`src/rtl/cnn_pkg.sv`:
```
// rtl/cnn_pkg.sv - shared types and helpers for the CNN layer result path
//
// Purpose : collector FSM state encoding, default word width, and the ReLU /
//           signed max helpers reused by the pooling stages.
// Ports   : none (package).
package cnn_pkg;

  localparam int CNN_DATA_W = 16;

  typedef enum logic [1:0] {
    ST_IDLE    = 2'd0,
    ST_COLLECT = 2'd1,
    ST_REDUCE  = 2'd2,
    ST_DRAIN   = 2'd3
  } coll_state_e;

  // Negative words (sign bit set, including the most negative value) clamp to 0.
  function automatic logic [CNN_DATA_W-1:0] relu(input logic [CNN_DATA_W-1:0] x);
    return x[CNN_DATA_W-1] ? '0 : x;
  endfunction

  function automatic logic [CNN_DATA_W-1:0] max2(input logic [CNN_DATA_W-1:0] a,
                                                 input logic [CNN_DATA_W-1:0] b);
    return ($signed(a) > $signed(b)) ? a : b;
  endfunction

endpackage

```
`src/rtl/cnn_relu_slot.sv`:
```
// rtl/cnn_relu_slot.sv - per-thread finish edge detect, capture gating and ReLU buffer
//
// Purpose : watches one layer thread's finished level; on its rising edge while
//           collecting (and not yet captured) stores ReLU of its words.
// Ports   : clk_i/rst_ni      clock, async active-low reset
//           clear_i           drop the captured flag (new collection)
//           collect_i         high while the collector is in COLLECT
//           finished_i        thread done level
//           words_i           N_WEIGHTS raw words, word w at [w*DATA_W +: DATA_W]
//           capture_o         capture happening this cycle
//           captured_o        registered captured flag
//           words_o           buffered ReLU words, same layout as words_i
module cnn_relu_slot
  import cnn_pkg::*;
#(
  parameter int N_WEIGHTS = 2,
  parameter int DATA_W    = CNN_DATA_W
) (
  input  logic                          clk_i,
  input  logic                          rst_ni,
  input  logic                          clear_i,
  input  logic                          collect_i,
  input  logic                          finished_i,
  input  logic [N_WEIGHTS*DATA_W-1:0]   words_i,
  output logic                          capture_o,
  output logic                          captured_o,
  output logic [N_WEIGHTS*DATA_W-1:0]   words_o
);

  logic                        fin_q;
  logic                        captured_q;
  logic [N_WEIGHTS*DATA_W-1:0] buf_q;

  // A clear in the same cycle wins so a restart never inherits a stale capture.
  assign capture_o  = collect_i & ~clear_i & finished_i & ~fin_q & ~captured_q;
  assign captured_o = captured_q;
  assign words_o    = buf_q;

  always_ff @(posedge clk_i or negedge rst_ni) begin
    if (!rst_ni) begin
      fin_q      <= 1'b0;
      captured_q <= 1'b0;
      buf_q      <= '0;
    end else begin
      fin_q <= finished_i;
      if (clear_i) begin
        captured_q <= 1'b0;
      end else if (capture_o) begin
        captured_q <= 1'b1;
      end
      if (capture_o) begin
        for (int w = 0; w < N_WEIGHTS; w++) begin
          buf_q[w*DATA_W +: DATA_W] <= relu(words_i[w*DATA_W +: DATA_W]);
        end
      end
    end
  end

endmodule

```
`src/rtl/cnn_layer_result_collector.sv`:
```
// rtl/cnn_layer_result_collector.sv - collects, ReLUs and pair-max-pools CNN layer outputs
//
// Purpose : captures each thread's words on its finish edge, max-pools thread
//           pairs per weight and streams the pooled words on a valid/ready port.
// Ports   : clk_i/rst_ni      clock, async active-low reset
//           start_i           begin or restart a collection
//           finished_i        per-thread done levels
//           layer_data_i      word (t,w) at [(t*N_WEIGHTS+w)*DATA_W +: DATA_W]
//           m_valid_o/m_ready_i/m_data_o/m_idx_o/m_last_o  pooled word stream
//           busy_o            not idle
//           done_o            one-cycle pulse after the final handshake
//           err_timeout_o     sticky collection timeout, cleared by start
module cnn_layer_result_collector
  import cnn_pkg::*;
#(
  parameter int N_THREADS = 4,
  parameter int N_WEIGHTS = 2,
  parameter int DATA_W    = CNN_DATA_W,
  parameter int TIMEOUT   = 2048,
  localparam int N_POOL   = N_THREADS / 2 * N_WEIGHTS,
  localparam int IDX_W    = (N_POOL > 1) ? $clog2(N_POOL) : 1,
  localparam int CNT_W    = (TIMEOUT > 1) ? $clog2(TIMEOUT) : 1
) (
  input  logic                                  clk_i,
  input  logic                                  rst_ni,
  input  logic                                  start_i,
  input  logic [N_THREADS-1:0]                  finished_i,
  input  logic [N_THREADS*N_WEIGHTS*DATA_W-1:0] layer_data_i,
  output logic                                  m_valid_o,
  input  logic                                  m_ready_i,
  output logic [DATA_W-1:0]                     m_data_o,
  output logic [IDX_W-1:0]                      m_idx_o,
  output logic                                  m_last_o,
  output logic                                  busy_o,
  output logic                                  done_o,
  output logic                                  err_timeout_o
);

  localparam int SLOT_W = N_WEIGHTS * DATA_W;

  coll_state_e state_q, state_d;
  logic [CNT_W-1:0] cnt_q, cnt_d;
  logic [IDX_W-1:0] idx_q, idx_d;
  logic             err_q, err_d;
  logic             done_q, done_d;
  logic             clear;
  logic [N_THREADS-1:0] capture, captured;
  logic [N_THREADS*SLOT_W-1:0] buf_all;
  logic [DATA_W-1:0] pool_q [N_POOL];
  logic             drain, mask_full;

  for (genvar t = 0; t < N_THREADS; t++) begin : g_slot
    cnn_relu_slot #(.N_WEIGHTS(N_WEIGHTS), .DATA_W(DATA_W)) u_slot (
      .clk_i      (clk_i),
      .rst_ni     (rst_ni),
      .clear_i    (clear),
      .collect_i  (state_q == ST_COLLECT),
      .finished_i (finished_i[t]),
      .words_i    (layer_data_i[t*SLOT_W +: SLOT_W]),
      .capture_o  (capture[t]),
      .captured_o (captured[t]),
      .words_o    (buf_all[t*SLOT_W +: SLOT_W])
    );
  end

  // Including this cycle's captures lets REDUCE follow the last capture directly;
  // the buffers are written on the same edge, so REDUCE sees them settled.
  assign mask_full = &(captured | capture);

  always_comb begin
    state_d = state_q;
    cnt_d   = cnt_q;
    idx_d   = idx_q;
    err_d   = err_q;
    done_d  = 1'b0;
    clear   = 1'b0;
    unique case (state_q)
      ST_IDLE: begin
        if (start_i) begin
          state_d = ST_COLLECT;
          clear   = 1'b1;
          cnt_d   = '0;
          err_d   = 1'b0;
        end
      end
      ST_COLLECT: begin
        if (mask_full) begin
          state_d = ST_REDUCE;
        end else if (cnt_q == CNT_W'(TIMEOUT - 1)) begin
          state_d = ST_IDLE;
          err_d   = 1'b1;
        end else begin
          cnt_d = cnt_q + 1'b1;
        end
      end
      ST_REDUCE: begin
        state_d = ST_DRAIN;
        idx_d   = '0;
      end
      ST_DRAIN: begin
        if (m_ready_i) begin
          if (idx_q == IDX_W'(N_POOL - 1)) begin
            state_d = ST_IDLE;
            done_d  = 1'b1;
          end else begin
            idx_d = idx_q + 1'b1;
          end
        end
      end
      default: state_d = ST_IDLE;
    endcase
    // Restart from any active state discards the partial frame and any done.
    if (start_i && state_q != ST_IDLE) begin
      state_d = ST_COLLECT;
      clear   = 1'b1;
      cnt_d   = '0;
      err_d   = 1'b0;
      done_d  = 1'b0;
    end
  end

  always_ff @(posedge clk_i or negedge rst_ni) begin
    if (!rst_ni) begin
      state_q <= ST_IDLE;
      cnt_q   <= '0;
      idx_q   <= '0;
      err_q   <= 1'b0;
      done_q  <= 1'b0;
    end else begin
      state_q <= state_d;
      cnt_q   <= cnt_d;
      idx_q   <= idx_d;
      err_q   <= err_d;
      done_q  <= done_d;
    end
  end

  always_ff @(posedge clk_i or negedge rst_ni) begin
    if (!rst_ni) begin
      for (int i = 0; i < N_POOL; i++) pool_q[i] <= '0;
    end else if (state_q == ST_REDUCE) begin
      for (int p = 0; p < N_THREADS / 2; p++) begin
        for (int w = 0; w < N_WEIGHTS; w++) begin
          pool_q[p*N_WEIGHTS + w] <= max2(buf_all[((2*p)*N_WEIGHTS + w)*DATA_W +: DATA_W],
                                          buf_all[((2*p+1)*N_WEIGHTS + w)*DATA_W +: DATA_W]);
        end
      end
    end
  end

  assign drain         = (state_q == ST_DRAIN);
  assign m_valid_o     = drain;
  assign m_data_o      = drain ? pool_q[idx_q] : '0;
  assign m_idx_o       = drain ? idx_q : '0;
  assign m_last_o      = drain && (idx_q == IDX_W'(N_POOL - 1));
  assign busy_o        = (state_q != ST_IDLE);
  assign done_o        = done_q;
  assign err_timeout_o = err_q;

endmodule

```
`config.mk`:
```
export PLATFORM = asap7
export DESIGN_NAME = cnn_layer_result_collector
export DESIGN_NICKNAME = d
export VERILOG_FILES = /design/src/rtl/cnn_pkg.sv /design/src/rtl/cnn_relu_slot.sv /design/src/rtl/cnn_layer_result_collector.sv
export SDC_FILE = /design/constraint.sdc
export NUM_CORES = 1
export LEC_CHECK = 0
export BUFFER_PORTS_ARGS = -buffer_cell BUFx2_ASAP7_75t_R
export CELL_PAD_IN_SITES_DETAIL_PLACEMENT = 1
export CELL_PAD_IN_SITES_GLOBAL_PLACEMENT = 1
export CORE_ASPECT_RATIO = 0.5
export CORE_MARGIN = 2
export CORE_UTILIZATION = 39
export CORNER = BC
export DETAILED_ROUTE_END_ITERATION = 8
export PLACE_DENSITY = 0.74
export REMOVE_ABC_BUFFERS = 1
export SYNTH_ARGS = -nofsm -noshare
export SYNTH_HDL_FRONTEND = slang
export SYNTH_SLANG_ARGS = --single-unit
```
`constraint.sdc`:
```
# times in ps, capacitances in fF
create_clock -name clk_i -period 290 [get_ports clk_i]
set_input_delay 58 -clock clk_i [delete_from_list [all_inputs] [get_ports clk_i]]
set_output_delay 58 -clock clk_i [all_outputs]
set_load 2 [all_outputs]
```
`asap7_excerpts/config.mk`:
```
# Excerpt of asap7/config.mk
# The design's config.mk overrides what is set with ?=.
export DONT_USE_CELLS          = *x1p*_ASAP7* *xp*_ASAP7*
export DONT_USE_CELLS          += SDF* ICG*
export PLACE_DENSITY ?= 0.60
export MIN_ROUTING_LAYER       ?= M2
export MIN_CLK_ROUTING_LAYER   ?= M4
export MAX_ROUTING_LAYER       ?= M7
```
`asap7_excerpts/tech.lef`:
```
# Excerpt of asap7/lef/asap7_tech_1x_201209.lef
LAYER M1
  TYPE ROUTING ;
  DIRECTION VERTICAL ;
  PITCH 0.036 ;
  WIDTH 0.018 ;
END M1
LAYER M2
  TYPE ROUTING ;
  DIRECTION HORIZONTAL ;
  WIDTH 0.018 ;
  PITCH 0.045 0.036 ;
END M2
LAYER M3
  TYPE ROUTING ;
  DIRECTION VERTICAL ;
  PITCH 0.036 ;
  WIDTH 0.018 ;
END M3
LAYER M4
  TYPE ROUTING ;
  DIRECTION HORIZONTAL ;
  PITCH 0.048 ;
  WIDTH 0.024 ;
END M4
LAYER M5
  TYPE ROUTING ;
  DIRECTION VERTICAL ;
  PITCH 0.048 ;
  WIDTH 0.024 ;
END M5
LAYER M6
  TYPE ROUTING ;
  DIRECTION HORIZONTAL ;
  PITCH 0.064 ;
  WIDTH 0.032 ;
END M6
LAYER M7
  TYPE ROUTING ;
  DIRECTION VERTICAL ;
  PITCH 0.064 ;
  WIDTH 0.032 ;
  TYPE ROUTING ;
  DIRECTION VERTICAL ;
END M7
# Excerpt of asap7/lef/asap7sc7p5t_28_R_1x_220121a.lef
SITE asap7sc7p5t
  CLASS CORE ;
  SIZE 0.054 BY 0.270 ;
END asap7sc7p5t
```
`asap7_excerpts/setRC.tcl`:
```
# Excerpt of asap7/setRC.tcl
# kohm/um and fF/um, for estimates until the routed wires are extracted.
set_layer_rc -layer M2 -resistance 4.62311E-02 -capacitance 1.84542E-01
set_layer_rc -layer M3 -resistance 3.63251E-02 -capacitance 1.53955E-01
set_layer_rc -layer M4 -resistance 2.03083E-02 -capacitance 1.89434E-01
set_layer_rc -layer M5 -resistance 1.93005E-02 -capacitance 1.71593E-01
set_layer_rc -layer M6 -resistance 1.18619E-02 -capacitance 1.76146E-01
set_layer_rc -layer M7 -resistance 1.25311E-02 -capacitance 1.47030E-01
set_wire_rc -signal -resistance 3.23151E-02 -capacitance 1.73323E-01
set_wire_rc -clock -resistance 5.13971E-02 -capacitance 1.44549E-01
```
`asap7_excerpts/cells.lib`:
```
/* An excerpt, not the whole library; the values are those that the flow read. It holds, for a
   selection of cell families, the type with the most instances after synthesis of run 1. It also
   covers part of the worst setup path after layout of run 1. Some of that path's arcs have their
   delay table, with only the index points near the path's slews and loads. Units and nominal
   conditions, the same in each file, are given once. Everything else is left out. */
/* asap7/lib/NLDM/asap7sc7p5t_AO_RVT_FF_nldm_211120.lib.gz */
library (asap7sc7p5t_AO_RVT_FF_nldm_211120) {
  delay_model : table_lookup;
  capacitive_load_unit (1,ff);
  leakage_power_unit : "1pW";
  time_unit : "1ps";
  voltage_unit : "1V";
  nom_temperature : 0;
  nom_voltage : 0.77;
  operating_conditions (PVT_0P77V_0C) {
    process : 1;
    temperature : 0;
    voltage : 0.77;
  }
  cell (AO21x1_ASAP7_75t_R) {
    area : 0.08748;
    leakage_power () {
      value : 82.0151;
    }
    pin (Y) {
      direction : output;
      function : "(A1 * A2) + (B)";
    }
    pin (A1) {
      direction : input;
      capacitance : 0.620008;
    }
    pin (A2) {
      direction : input;
      capacitance : 0.634173;
    }
    pin (B) {
      direction : input;
      capacitance : 0.634463;
    }
  }
}
/* asap7/lib/NLDM/asap7sc7p5t_INVBUF_RVT_FF_nldm_220122.lib.gz */
library (asap7sc7p5t_INVBUF_RVT_FF_nldm_211120) {
  lu_table_template (delay_template_7x7_x1) {
    variable_1 : input_net_transition;
    variable_2 : total_output_net_capacitance;
  }
  cell (BUFx6f_ASAP7_75t_R) {
    area : 0.1458;
    pin (Y) {
      direction : output;
      function : "A";
      timing () {
        related_pin : "A";
        timing_sense : positive_unate;
        timing_type : combinational;
        cell_fall (delay_template_7x7_x1) {
          index_1 ("5, 10, 20");
          index_2 ("2.88, 5.76, 11.52");
          values ( \
            "11.6621, 13.293, 16.0337", \
            "13.3651, 14.9841, 17.745", \
            "16.4406, 18.0847, 20.795" \
          );
        }
      }
    }
    pin (A) {
      direction : input;
      capacitance : 1.33316;
    }
  }
  cell (INVx1_ASAP7_75t_R) {
    area : 0.04374;
    leakage_power () {
      value : 32.6162;
    }
    pin (Y) {
      direction : output;
      function : "!A";
    }
    pin (A) {
      direction : input;
      capacitance : 0.683716;
    }
  }
}
/* asap7/lib/NLDM/asap7sc7p5t_OA_RVT_FF_nldm_211120.lib.gz */
library (asap7sc7p5t_OA_RVT_FF_nldm_211120) {
  lu_table_template (delay_template_7x7_x1) {
    variable_1 : input_net_transition;
    variable_2 : total_output_net_capacitance;
  }
  cell (OA21x2_ASAP7_75t_R) {
    area : 0.10206;
    pin (Y) {
      direction : output;
      function : "(A1 * B) + (A2 * B)";
      timing () {
        related_pin : "A2";
        timing_sense : positive_unate;
        timing_type : combinational;
        cell_rise (delay_template_7x7_x1) {
          index_1 ("10, 20, 40");
          index_2 ("1.44, 2.88, 5.76");
          values ( \
            "16.5926, 19.1316, 23.4977", \
            "19.3188, 21.8512, 26.2193", \
            "23.0486, 25.6471, 30.0836" \
          );
        }
      }
    }
    pin (A1) {
      direction : input;
      capacitance : 0.618357;
    }
    pin (A2) {
      direction : input;
      capacitance : 0.64849;
    }
    pin (B) {
      direction : input;
      capacitance : 0.636321;
    }
  }
}
/* asap7/lib/NLDM/asap7sc7p5t_SIMPLE_RVT_FF_nldm_211120.lib.gz */
library (asap7sc7p5t_SIMPLE_RVT_FF_nldm_250407) {
  lu_table_template (delay_template_7x7) {
    variable_1 : input_net_transition;
    variable_2 : total_output_net_capacitance;
  }
  cell (OR3x1_ASAP7_75t_R) {
    area : 0.08748;
    pin (Y) {
      direction : output;
      function : "(A) + (B) + (C)";
      timing () {
        related_pin : "B";
        timing_sense : positive_unate;
        timing_type : combinational;
        cell_fall (delay_template_7x7) {
          index_1 ("10, 20");
          index_2 ("1.44, 2.88, 5.76");
          values ( \
            "22.8326, 27.0857, 34.4821", \
            "25.0305, 29.2927, 36.6892" \
          );
        }
      }
    }
    pin (A) {
      direction : input;
      capacitance : 0.653695;
    }
    pin (B) {
      direction : input;
      capacitance : 0.613187;
    }
    pin (C) {
      direction : input;
      capacitance : 0.646268;
    }
  }
}
/* asap7/lib/NLDM/asap7sc7p5t_SEQ_RVT_FF_nldm_220123.lib */
library (asap7sc7p5t_SEQ_RVT_FF_nldm_220123) {
  lu_table_template (delay_template_7x7) {
    variable_1 : input_net_transition;
    variable_2 : total_output_net_capacitance;
  }
  cell (DFFASRHQNx1_ASAP7_75t_R) {
    area : 0.37908;
    leakage_power () {
      value : 190.671;
    }
    pin (QN) {
      direction : output;
      function : "IQN";
      timing () {
        related_pin : "CLK";
        timing_sense : non_unate;
        timing_type : rising_edge;
        cell_fall (delay_template_7x7) {
          index_1 ("10, 20");
          index_2 ("1.44, 2.88");
          values ( \
            "41.9779, 48.2945", \
            "44.7739, 51.0991" \
          );
        }
      }
    }
    pin (CLK) {
      direction : input;
      capacitance : 0.503152;
    }
    pin (D) {
      direction : input;
      capacitance : 0.623429;
    }
    pin (RESETN) {
      direction : input;
      capacitance : 0.802909;
    }
    pin (SETN) {
      direction : input;
      capacitance : 1.16446;
    }
    ff (IQN,IQNN) {
      clear : "!SETN";
      clocked_on : "CLK";
      next_state : "!D";
      preset : "!RESETN";
    }
  }
}
```
# Cells and area after synthesis of run 1, for the excerpt's cell types
[synth_cells_by_type] cell="DFFASRHQNx1" n=205 area_um2=77.711
[synth_cells_by_type] cell="AO21x1" n=166 area_um2=14.522
[synth_cells_by_type] cell="INVx1" n=159 area_um2=6.955
[synth_cells_by_type] cell="OR3x1" n=41 area_um2=3.587
[synth_cells_by_type] cell="OA21x2" n=26 area_um2=2.654
[synth_cells_by_type] cell="BUFx6f" n=2 area_um2=0.292
[synth_cells_by_type] cell="other types (36)" n=621 area_um2=66.645
[synth_cells_by_type] cell="all cells" n=1220 area_um2=172.365

# Slew, load and delay along the final worst setup path of run 1
# With extracted wires. A load is pins plus wire; the timer also models wire resistance, so a delay can differ from the table's value at that load.
[layout_launch] path_kind="register -> output" launch_clock_arrival_ps=61.5
[layout_arcs] cell="DFFASRHQNx1" arc="CLK -> QN" edges="rise -> fall" input_wire_delay_ps=0.0 input_transition_ps=15.0 output_load_fF=1.49 arc_delay_ps=43.6 out_arrival_ps=105.0
[layout_arcs] cell="BUFx3" arc="A -> Y" edges="fall -> fall" input_wire_delay_ps=0.1 input_transition_ps=19.4 output_load_fF=6.85 arc_delay_ps=21.6 out_arrival_ps=126.7
[layout_arcs] cell="OR3x1" arc="B -> Y" edges="fall -> fall" input_wire_delay_ps=0.3 input_transition_ps=15.5 output_load_fF=2.58 arc_delay_ps=27.3 out_arrival_ps=154.3
[layout_arcs] cell="BUFx6f" arc="A -> Y" edges="fall -> fall" input_wire_delay_ps=0.3 input_transition_ps=18.7 output_load_fF=11.42 arc_delay_ps=18.5 out_arrival_ps=173.1
[layout_arcs] cell="OAI22x1" arc="A2 -> Y" edges="fall -> rise" input_wire_delay_ps=3.4 input_transition_ps=18.0 output_load_fF=1.17 arc_delay_ps=12.2 out_arrival_ps=188.6
[layout_arcs] cell="OA21x2" arc="A2 -> Y" edges="rise -> rise" input_wire_delay_ps=0.2 input_transition_ps=23.9 output_load_fF=0.63 arc_delay_ps=18.6 out_arrival_ps=207.4
[layout_arcs] cell="BUFx2" arc="A -> Y" edges="rise -> rise" input_wire_delay_ps=0.0 input_transition_ps=7.2 output_load_fF=2.47 arc_delay_ps=15.0 out_arrival_ps=222.5
[layout_capture] t_arrival_ps=222.8 required_ps=232.0 path_slack_ps=9.2

==> out/results.txt, run 1 <==
The top cell types in the final layout, fill and taps aside, are 205 x DFFASRHQNx1, 205 x TIEHIx1, 166 x AO21x1. For the worst setup path, the data arrival time is 223 ps. The post-synthesis average cell area was 0.1413 um2; the final weighted congestion of routability-driven global placement was 0.5778. The clock reaches the later pin of the worst-skew pair after 62 ps.

The tools report the initial standard-cell utilization of the core as 39.88%. Counting distinct cell types in the post-synthesis netlist gives 42. Number of slew-limit violations in the final report: 0.

The floorplan has 54 rows. The detailed-route via count was 13462. For this run, asynchronously set or reset flops after synthesis account for 100.0%. The final clock period utilization by the worst path was 96.83%; the average routed wire per standard cell was 2.810 um. The tools report the first-pass GRT wire length as 7241 um.

From left edge to right edge, the die measures 33.73 um. The net count of the finished layout is 1697. The worst setup path is of the reg2out kind. The run finished with clean final reports. In this run the remaining antenna-violating nets after routing total 0. TritonCTS built the clock tree. The utilization after layout was 46.27%. Setup repair after global routing left no endpoint under its margin.

Counting instances, the worst hold path has a depth of 2. The number of DRC violations after detailed-routing iteration 0 is 395, and the top fanout value on the critical path is 8. Compared with the post-synthesis result, the final layout area differs by 16.03%.

The logs give 45.09% for the register area share after synthesis and 0 for the number of remaining DRC errors. The worst endpoint required time was 232 ps. In this run the register-to-register setup slack is 11 ps.

Minimum clock period: 280.8 ps. For this run the aggregate overflow at the end of global routing stands at 0. The number of global-route vias before repair came out at 12891.

Leakage power summed over all cells: 97.11 nW. Counting every instance in the synthesized netlist gives 1220. The path with the worst hold slack has its endpoint at g_slot[2].u_slot.fin_q$_DFF_PN0_. For this block, the routed nets add up to 4786 um of wire. Counting flops and latches in the post-synthesis netlist gives 205.

Wire segments on M3 add up to 2500 um in the final route. The die covers 636.3 um2. The routed design uses 344 um of M4 wire. The total area inside the core boundary comes to 432.2 um2. Clock-pin slew was measured on the worst setup and hold paths at 15 ps.

The highest ir drop seen on vdd was 0.006074 V. Global routing used 8.712% of the available tracks across all layers. The first detailed-routing pass took 4 iterations. The startpoint type of the worst setup path was a flip-flop. The synthesized area is 172.4 um2.

The tools report the final hold violation count as 0. The tools report the highest attainable clock frequency as 3561 MHz. Number of H-tree levels: 1. The run gives 1735 um as the wire length the detailed router placed on M2. The start point of the worst min-delay path was finished_i[2].

The die outline height is 18.87 um, and the power consumption is 2.966 mW. The post-route netlist has 26.04% of its cells at a drive strength greater than 1. 159 I/O pins were placed. Across the run, the number of max-cap violations was 0.

The logs give 47 for the largest net degree at the start of global routing and 205 for the number of clock sinks. Summed over all nets, the half-perimeter wirelength after detailed placement is 3620 um. The worst register-to-register path has a depth of 9. Average via count per standard cell: 7.905. The startpoint identified for the worst register-to-register timing path is state_q[0]$_DFFE_PN0P_. Clock tree synthesis inserted a total of 12 buffers. Setup violations remaining at the end of the flow were counted as 0.

The endpoint of the worst-slack reg-to-reg timing path was g_slot[0].u_slot.words_o[29]$_DFFE_PN0P_. The tools report the headroom to the max-slew limit as 52.42%. Dividing total power by cell area gives a power density of 14830 nW/um2. The worst setup path is captured at an output pin. In this run the deepest clock path goes through 3 buffers. Port buffering added 157 buffers. The root buffer cell was BUFx8. The min-delay analysis places its worst path in the category in2reg. The count of synthesis-stage warnings from yosys was 1; the slew of the pin with the lowest slew margin was 152.2 ps. The antenna diode instance count was 0. Predominant post-synthesis flop cell: DFFASRHQNx1. For the final worst clock skew, the log shows 6.952 ps.
## where the power goes
part           switching, mW  total [mW]  leakage [nW]  internal [mW]
Sequential             0.167        1.10          21.8          0.934
Combinational          0.569        1.07          71.0          0.505
Clock                  0.391       0.791          4.32          0.400
## cell families (layout without fill, tap and decap cells)
logic type	Yosys count	in the layout	synth area share, %
AO/OA/AOI/OAI	382	382	25.02
AND/OR/NAND/NOR	347	347	18.20
buffers and inverters	238	381	7.478
flip-flops	205	205	45.09
XOR/XNOR	39	39	3.629
adder cells (fa/ha/maj)	7	7	0.5329
other	2	206	0.05075
## worst max path at each step
stage / start / to / slack, ps / cells after the start
final: state_q[1]$_DFFE_PN0P_ / m_data_o[2] / 9 / 6
after global routing: state_q[1]$_DFFE_PN0P_ / m_data_o[6] / 2 / 6
after CTS: state_q[0]$_DFFE_PN0P_ / m_data_o[2] / 3 / 6
after detailed placement: g_slot[1].u_slot.words_o[11]$_DFFE_PN0P_ / pool_q[57]$_DFFE_PN0P_ / 23 / 7
after global placement: g_slot[1].u_slot.words_o[11]$_DFFE_PN0P_ / pool_q[55]$_DFFE_PN0P_ / 25 / 7
after floorplan: state_q[1]$_DFFE_PN0P_ / pool_q[0]$_DFFE_PN0P_ / -183 / 4
## per-stage QoR
| stage | area [um2] | setup TNS, ps | instances | hold WS [ps] | setup slack, ps |
|---|---|---|---|---|---|
| after floorplan | 175.4 | -18758 | 1345 | 36.48 | -182.8 |
| after global placement | 193.9 | 0 | 1667 | 39.26 | 25.08 |
| after detailed placement | 193.9 | 0 | 1667 | 39.40 | 23.21 |
| after CTS | 199.6 | 0 | 1698 | 6.213 | 2.782 |
| after global routing | 200.0 | 0 | 1703 | 5.430 | 1.973 |
| final | 200.0 | 0 | 1703 | 8.138 | 9.204 |
## area by class of cell
type                       count  area (um2)
inverter                     159       6.969
tap                          136       3.966
sequential                   205       77.71
multi-input combinational    775       81.88
timing repair buffer         202       15.98
clock inverter                 5      0.4374
clock buffer                  15       4.039
fill                        2816       232.2
tie                          206       9.010
## synth_stat cells, types with 3 or more instances
cell	number	area [um2]
AO21x1	166	14.52
OR2x2	4	0.3499
AO221x1	12	1.750
AND3x1	150	13.12
BUFx2	75	5.468
AND2x2	33	2.887
OA22x2	4	0.5832
INVx1	159	6.955
OAI22x1	21	3.062
XOR2x2	30	4.811
NOR2x1	15	1.312
XNOR2x2	9	1.443
OA211x2	58	6.765
OR4x1	38	3.878
AOI221x1	20	4.082
OR3x1	41	3.587
AO22x1	10	1.312
AOI22x1	10	1.458
DFFASRHQNx1	205	77.71
NAND3x1	3	0.4811
NAND2x1	56	4.899
OAI21x1	24	2.799
AOI21x1	14	1.633
OA222x2	4	0.6998
MAJx2	7	0.9185
AO32x1	7	0.8165
OA21x2	26	2.654
## flip-flops by register name, indices dropped and copies added, names as in the netlist
register,flops
done_o,1
g_slot.u_slot.captured_o,4
g_slot.u_slot.fin_q,4
err_timeout_o,1
idx_q,2
pool_q,60
g_slot.u_slot.words_o,120
state_q,2
cnt_q,11
## worst max-delay path, cell delays in order (launching register included)
cell and delay (ps):
DFFASRHQNx1 44, BUFx3 22, OR3x1 27, BUFx6f 18, OAI22x1 12, OA21x2 19, BUFx2 15
## per-layer routing
layer	vias to the layer above	part of all wire, %	global-route usage, %
M1	4772	-	-
M2	7739	36	19.07
M3	792	52	18.97
M4	159	7.2	1.844
M5	0	4.3	2.271
M6	0	0	0
M7	-	0	0
## repair_timing
item / in CTS / in global routing
gates cloned: 1 / 1
setup buffers: 6 / 4
setup endpoints to repair: 14 / 13
hold buffers: 4 / 1
gates resized for setup: 10 / 0
pin swaps: 0 / 3
endpoints found under the hold margin: 4 / 4
No activity file was read; power rests on OpenSTA's default activity.
==> run 2: changes to the inputs <==
Settings changed: ABC_CLOCK_PERIOD_IN_PS set to 290, CORE_MARGIN 2 to 0.75, HOLD_SLACK_MARGIN set to 3.0.
==> run 2 against run 1 <==
Register-to-register slack improved by 8 ps. Highest routed layer unchanged. Cell count grew 0.23%. Flip-flop and latch count did not move. Largest power group unchanged. Wire length decreased by 4.3%. Die area decreased by 20%. Critical path depth down 1. Worst hold slack got worse by 2.3 ps. Non-clock buffer count is 6 higher.
==> out/results.txt, run 2 (same netlist as run 1, synthesis figures left out) <==
The flow ran to the end, and the final reports show no timing, DRC or antenna violations. The number of top-level pins came out at 159 (unchanged). The final-stage net count was 1703 (+0.35%); the tightest hold margin was 5.877 ps (-2.261 ps).

The remaining global-route overflow is 0 (unchanged). The number of global-route vias before repair was 12879 (-0.093%); the utilization after layout was 46.24% (about the same). The final worst clock skew was 6.492 ps (-0.4602 ps); the area enclosed by the die boundary was 511.1 um2 (-20%).

The power density over the cells is 14800 nW/um2 (-0.22%), and the number of buffer cells added on primary ports is 157 (unchanged). The tools report the global-route usage over all layers as 10.64% (+1.9 points). The worst setup path is captured at an output pin.

The clock-pin slew on the worst setup and hold paths was 16 ps (about the same); the average via count per standard cell was 7.878 (-0.35%). The top fanout value on the critical path was 35 (+27); the global-route M4 utilization was 1.901% (+0.057 points). Worst min-delay path class: in2reg. The final clock period utilization by the worst path was 97.03% (+0.20 points); the total setup violations reported at the end of the flow was 0 (unchanged). The tools report the first-pass GRT wire length as 6907 um (-4.6%). The library cells used most frequently in the layout, excluding fill and tap cells, are 205 x DFFASRHQNx1, 205 x TIEHIx1, 166 x AO21x1.

The run gives 194.8 um2 (+0.44%) as the placement-stage cell area. The TritonCTS buffer count is 12 (unchanged), and the max-capacitance violation count is 0 (unchanged). The wire length the detailed router placed on M2 is 1711 um (-1.4%).

The total wire length is 4582 um (-4.3%), and the number of remaining DRC errors is 0 (unchanged). The global routing stage identified its most utilized layer as M2. The share of final-layout standard cells stronger than drive strength 1 was 26.35% (+0.32 points); the area of the core region was 433.0 um2 (+0.18%). The antenna diode instance count came out at 0 (unchanged).

Number of clock sinks: 205 (unchanged). The final weighted congestion of routability-driven global placement was 0.6005 (+3.9%); the power consumption was 2.963 mW (-0.10%). Slew of the pin with the lowest slew margin: 150.8 ps (-1.472 ps).

The largest net degree at the start of global routing was 73 (+55%); the number of flip-flops in the largest register was 120 (unchanged). The filler cell count in the final layout was 2782 (-1.2%); the M2 track demand over resource in global routing was 24.64% (+5.6 points). The minimum clock period came out at 281.4 ps (+0.5790 ps). The sum of M3 wire segment lengths after detailed routing came out at 2330 um (-6.8%).

The die outline height was 16.37 um (-13%); the worst endpoint required time was 232 ps (about the same). The count of nets left with antenna violations after detail routing is 0 (unchanged), and the die extent in x is 31.23 um (-7.4%). The tools report the standard-cell row count as 54 (unchanged). The headroom to the max-slew limit is 52.88% (+0.46 points). The number of DRC violations after detailed-routing iteration 0 was 394 (-0.25%).

Setup repair after global routing left no endpoint under its margin. The final hold violation count came out at 0 (unchanged). The initial standard-cell utilization of the core came out at 39.80% (-0.072 points). The root buffer cell was BUFx8. The tools report the number of H-tree levels as 1 (unchanged). Setup slack of the most critical reg-to-reg path: 19 ps (+8 ps). The highest attainable clock frequency is 3554 MHz (-0.21%). The total M4 wirelength after detailed routing is 368 um (+7.0%), and the clock latency at the later pin of the worst-skew pair is 63 ps (about the same). STA classifies the critical path startpoint as a flip-flop. The highest ir drop seen on vdd is 0.004883 V (-20%), and the signal arrival time at the worst endpoint is 223 ps (about the same).

TritonCTS built the clock tree. The tools report the global routing usage on M3 as 22.97% (+4.0 points). The maximum clock insertion buffer count is 3 (unchanged), and the average routed wire per standard cell is 2.684 um (-4.5%).

The finished layout cell area is 200.2 um2 (+0.12%), and the number of slew-limit violations in the final report is 0 (unchanged). The type of the worst setup path is reg2out. The half-perimeter wire length after detailed placement was 3387 um (-6.4%); the number of optimization iterations in the first detailed-route pass was 4 (unchanged). The run gives 13447 (-0.11%) as the detailed-route via count.

From synthesis to final layout, the design area changed by 16.16%. The tools report the leakage power summed over all cells as 97.75 nW (+0.66%).
[run 2: cell count changes in the layout (fill, tap and decap cells not counted), moves of 2 or more]
cell,delta
BUFx2,-2
BUFx3,+10
BUFx6f,-2
BUFx8,+2
INVx3,-2
[run 2: path summary, 6_finish.rpt]
check	startpoint	to	cells past startpoint
min reg2reg	pool_q[62]$_DFFE_PN0P_	pool_q[62]$_DFFE_PN0P_	1
min in group asynchronous	rst_ni	g_slot[3].u_slot.words_o[12]$_DFFE_PN0P_	1
max	idx_q[0]$_DFFE_PN0P_	m_data_o[10]	5
max in group asynchronous	rst_ni	g_slot[1].u_slot.words_o[28]$_DFFE_PN0P_	2
min	finished_i[2]	g_slot[2].u_slot.fin_q$_DFF_PN0_	2
max reg2reg	g_slot[2].u_slot.words_o[30]$_DFFE_PN0P_	pool_q[11]$_DFFE_PN0P_	6
[run 2: critical path, cell delays in order (launching register included)]
cell	delay [ps]
DFFASRHQNx1	47
BUFx10	27
NAND2x1	17
OA21x2	20
AO32x1	22
BUFx2	17
[run 2: per-stage QoR]
step / instances / setup TNS (ps) / setup WS [ps]
after floorplan: 1345 / -18758 / -182.8
after global placement: 1678 / 0 / 29.38
after detailed placement: 1678 / 0 / 25.85
after CTS: 1705 / 0 / 4.350
after global routing: 1707 / 0 / 0.4970
final: 1707 / 0 / 8.625
[run 2: where the power goes]
part / internal (mW) / leakage (nW) / total [mW] / switching (mW)
Clock: 0.399 / 4.23 / 0.785 / 0.387
Combinational: 0.504 / 71.7 / 1.08 / 0.574
Sequential: 0.934 / 21.8 / 1.10 / 0.165
Total: 1.84 / 97.7 / 2.96 / 1.13
[run 2: layout make-up]
type	count	area [um2]	area share, %
Multi-Input combinational cell	775	81.81	40.86
Sequential cell	205	77.71	38.81
Timing Repair Buffer	208	16.39	8.185
Tie cell	206	9.010	4.500
Inverter	159	6.984	3.488
Clock buffer	15	4.082	2.039
Tap cell	136	3.966	1.981
Clock inverter	3	0.2770	0.1384
[run 2: what timing repair did]
action,in CTS,in global routing
gates resized for setup,2,6
setup endpoints to repair,15,14
setup buffers,5,1
hold buffers,4,1
endpoints found under the hold margin,4,1
[run 2: per-layer routing]
layer	up-vias	share of wire, %
M6	0	0
M1	4782	-
M4	173	8.0
M3	839	51
M5	0	3.8
M7	-	0
M2	7653	37
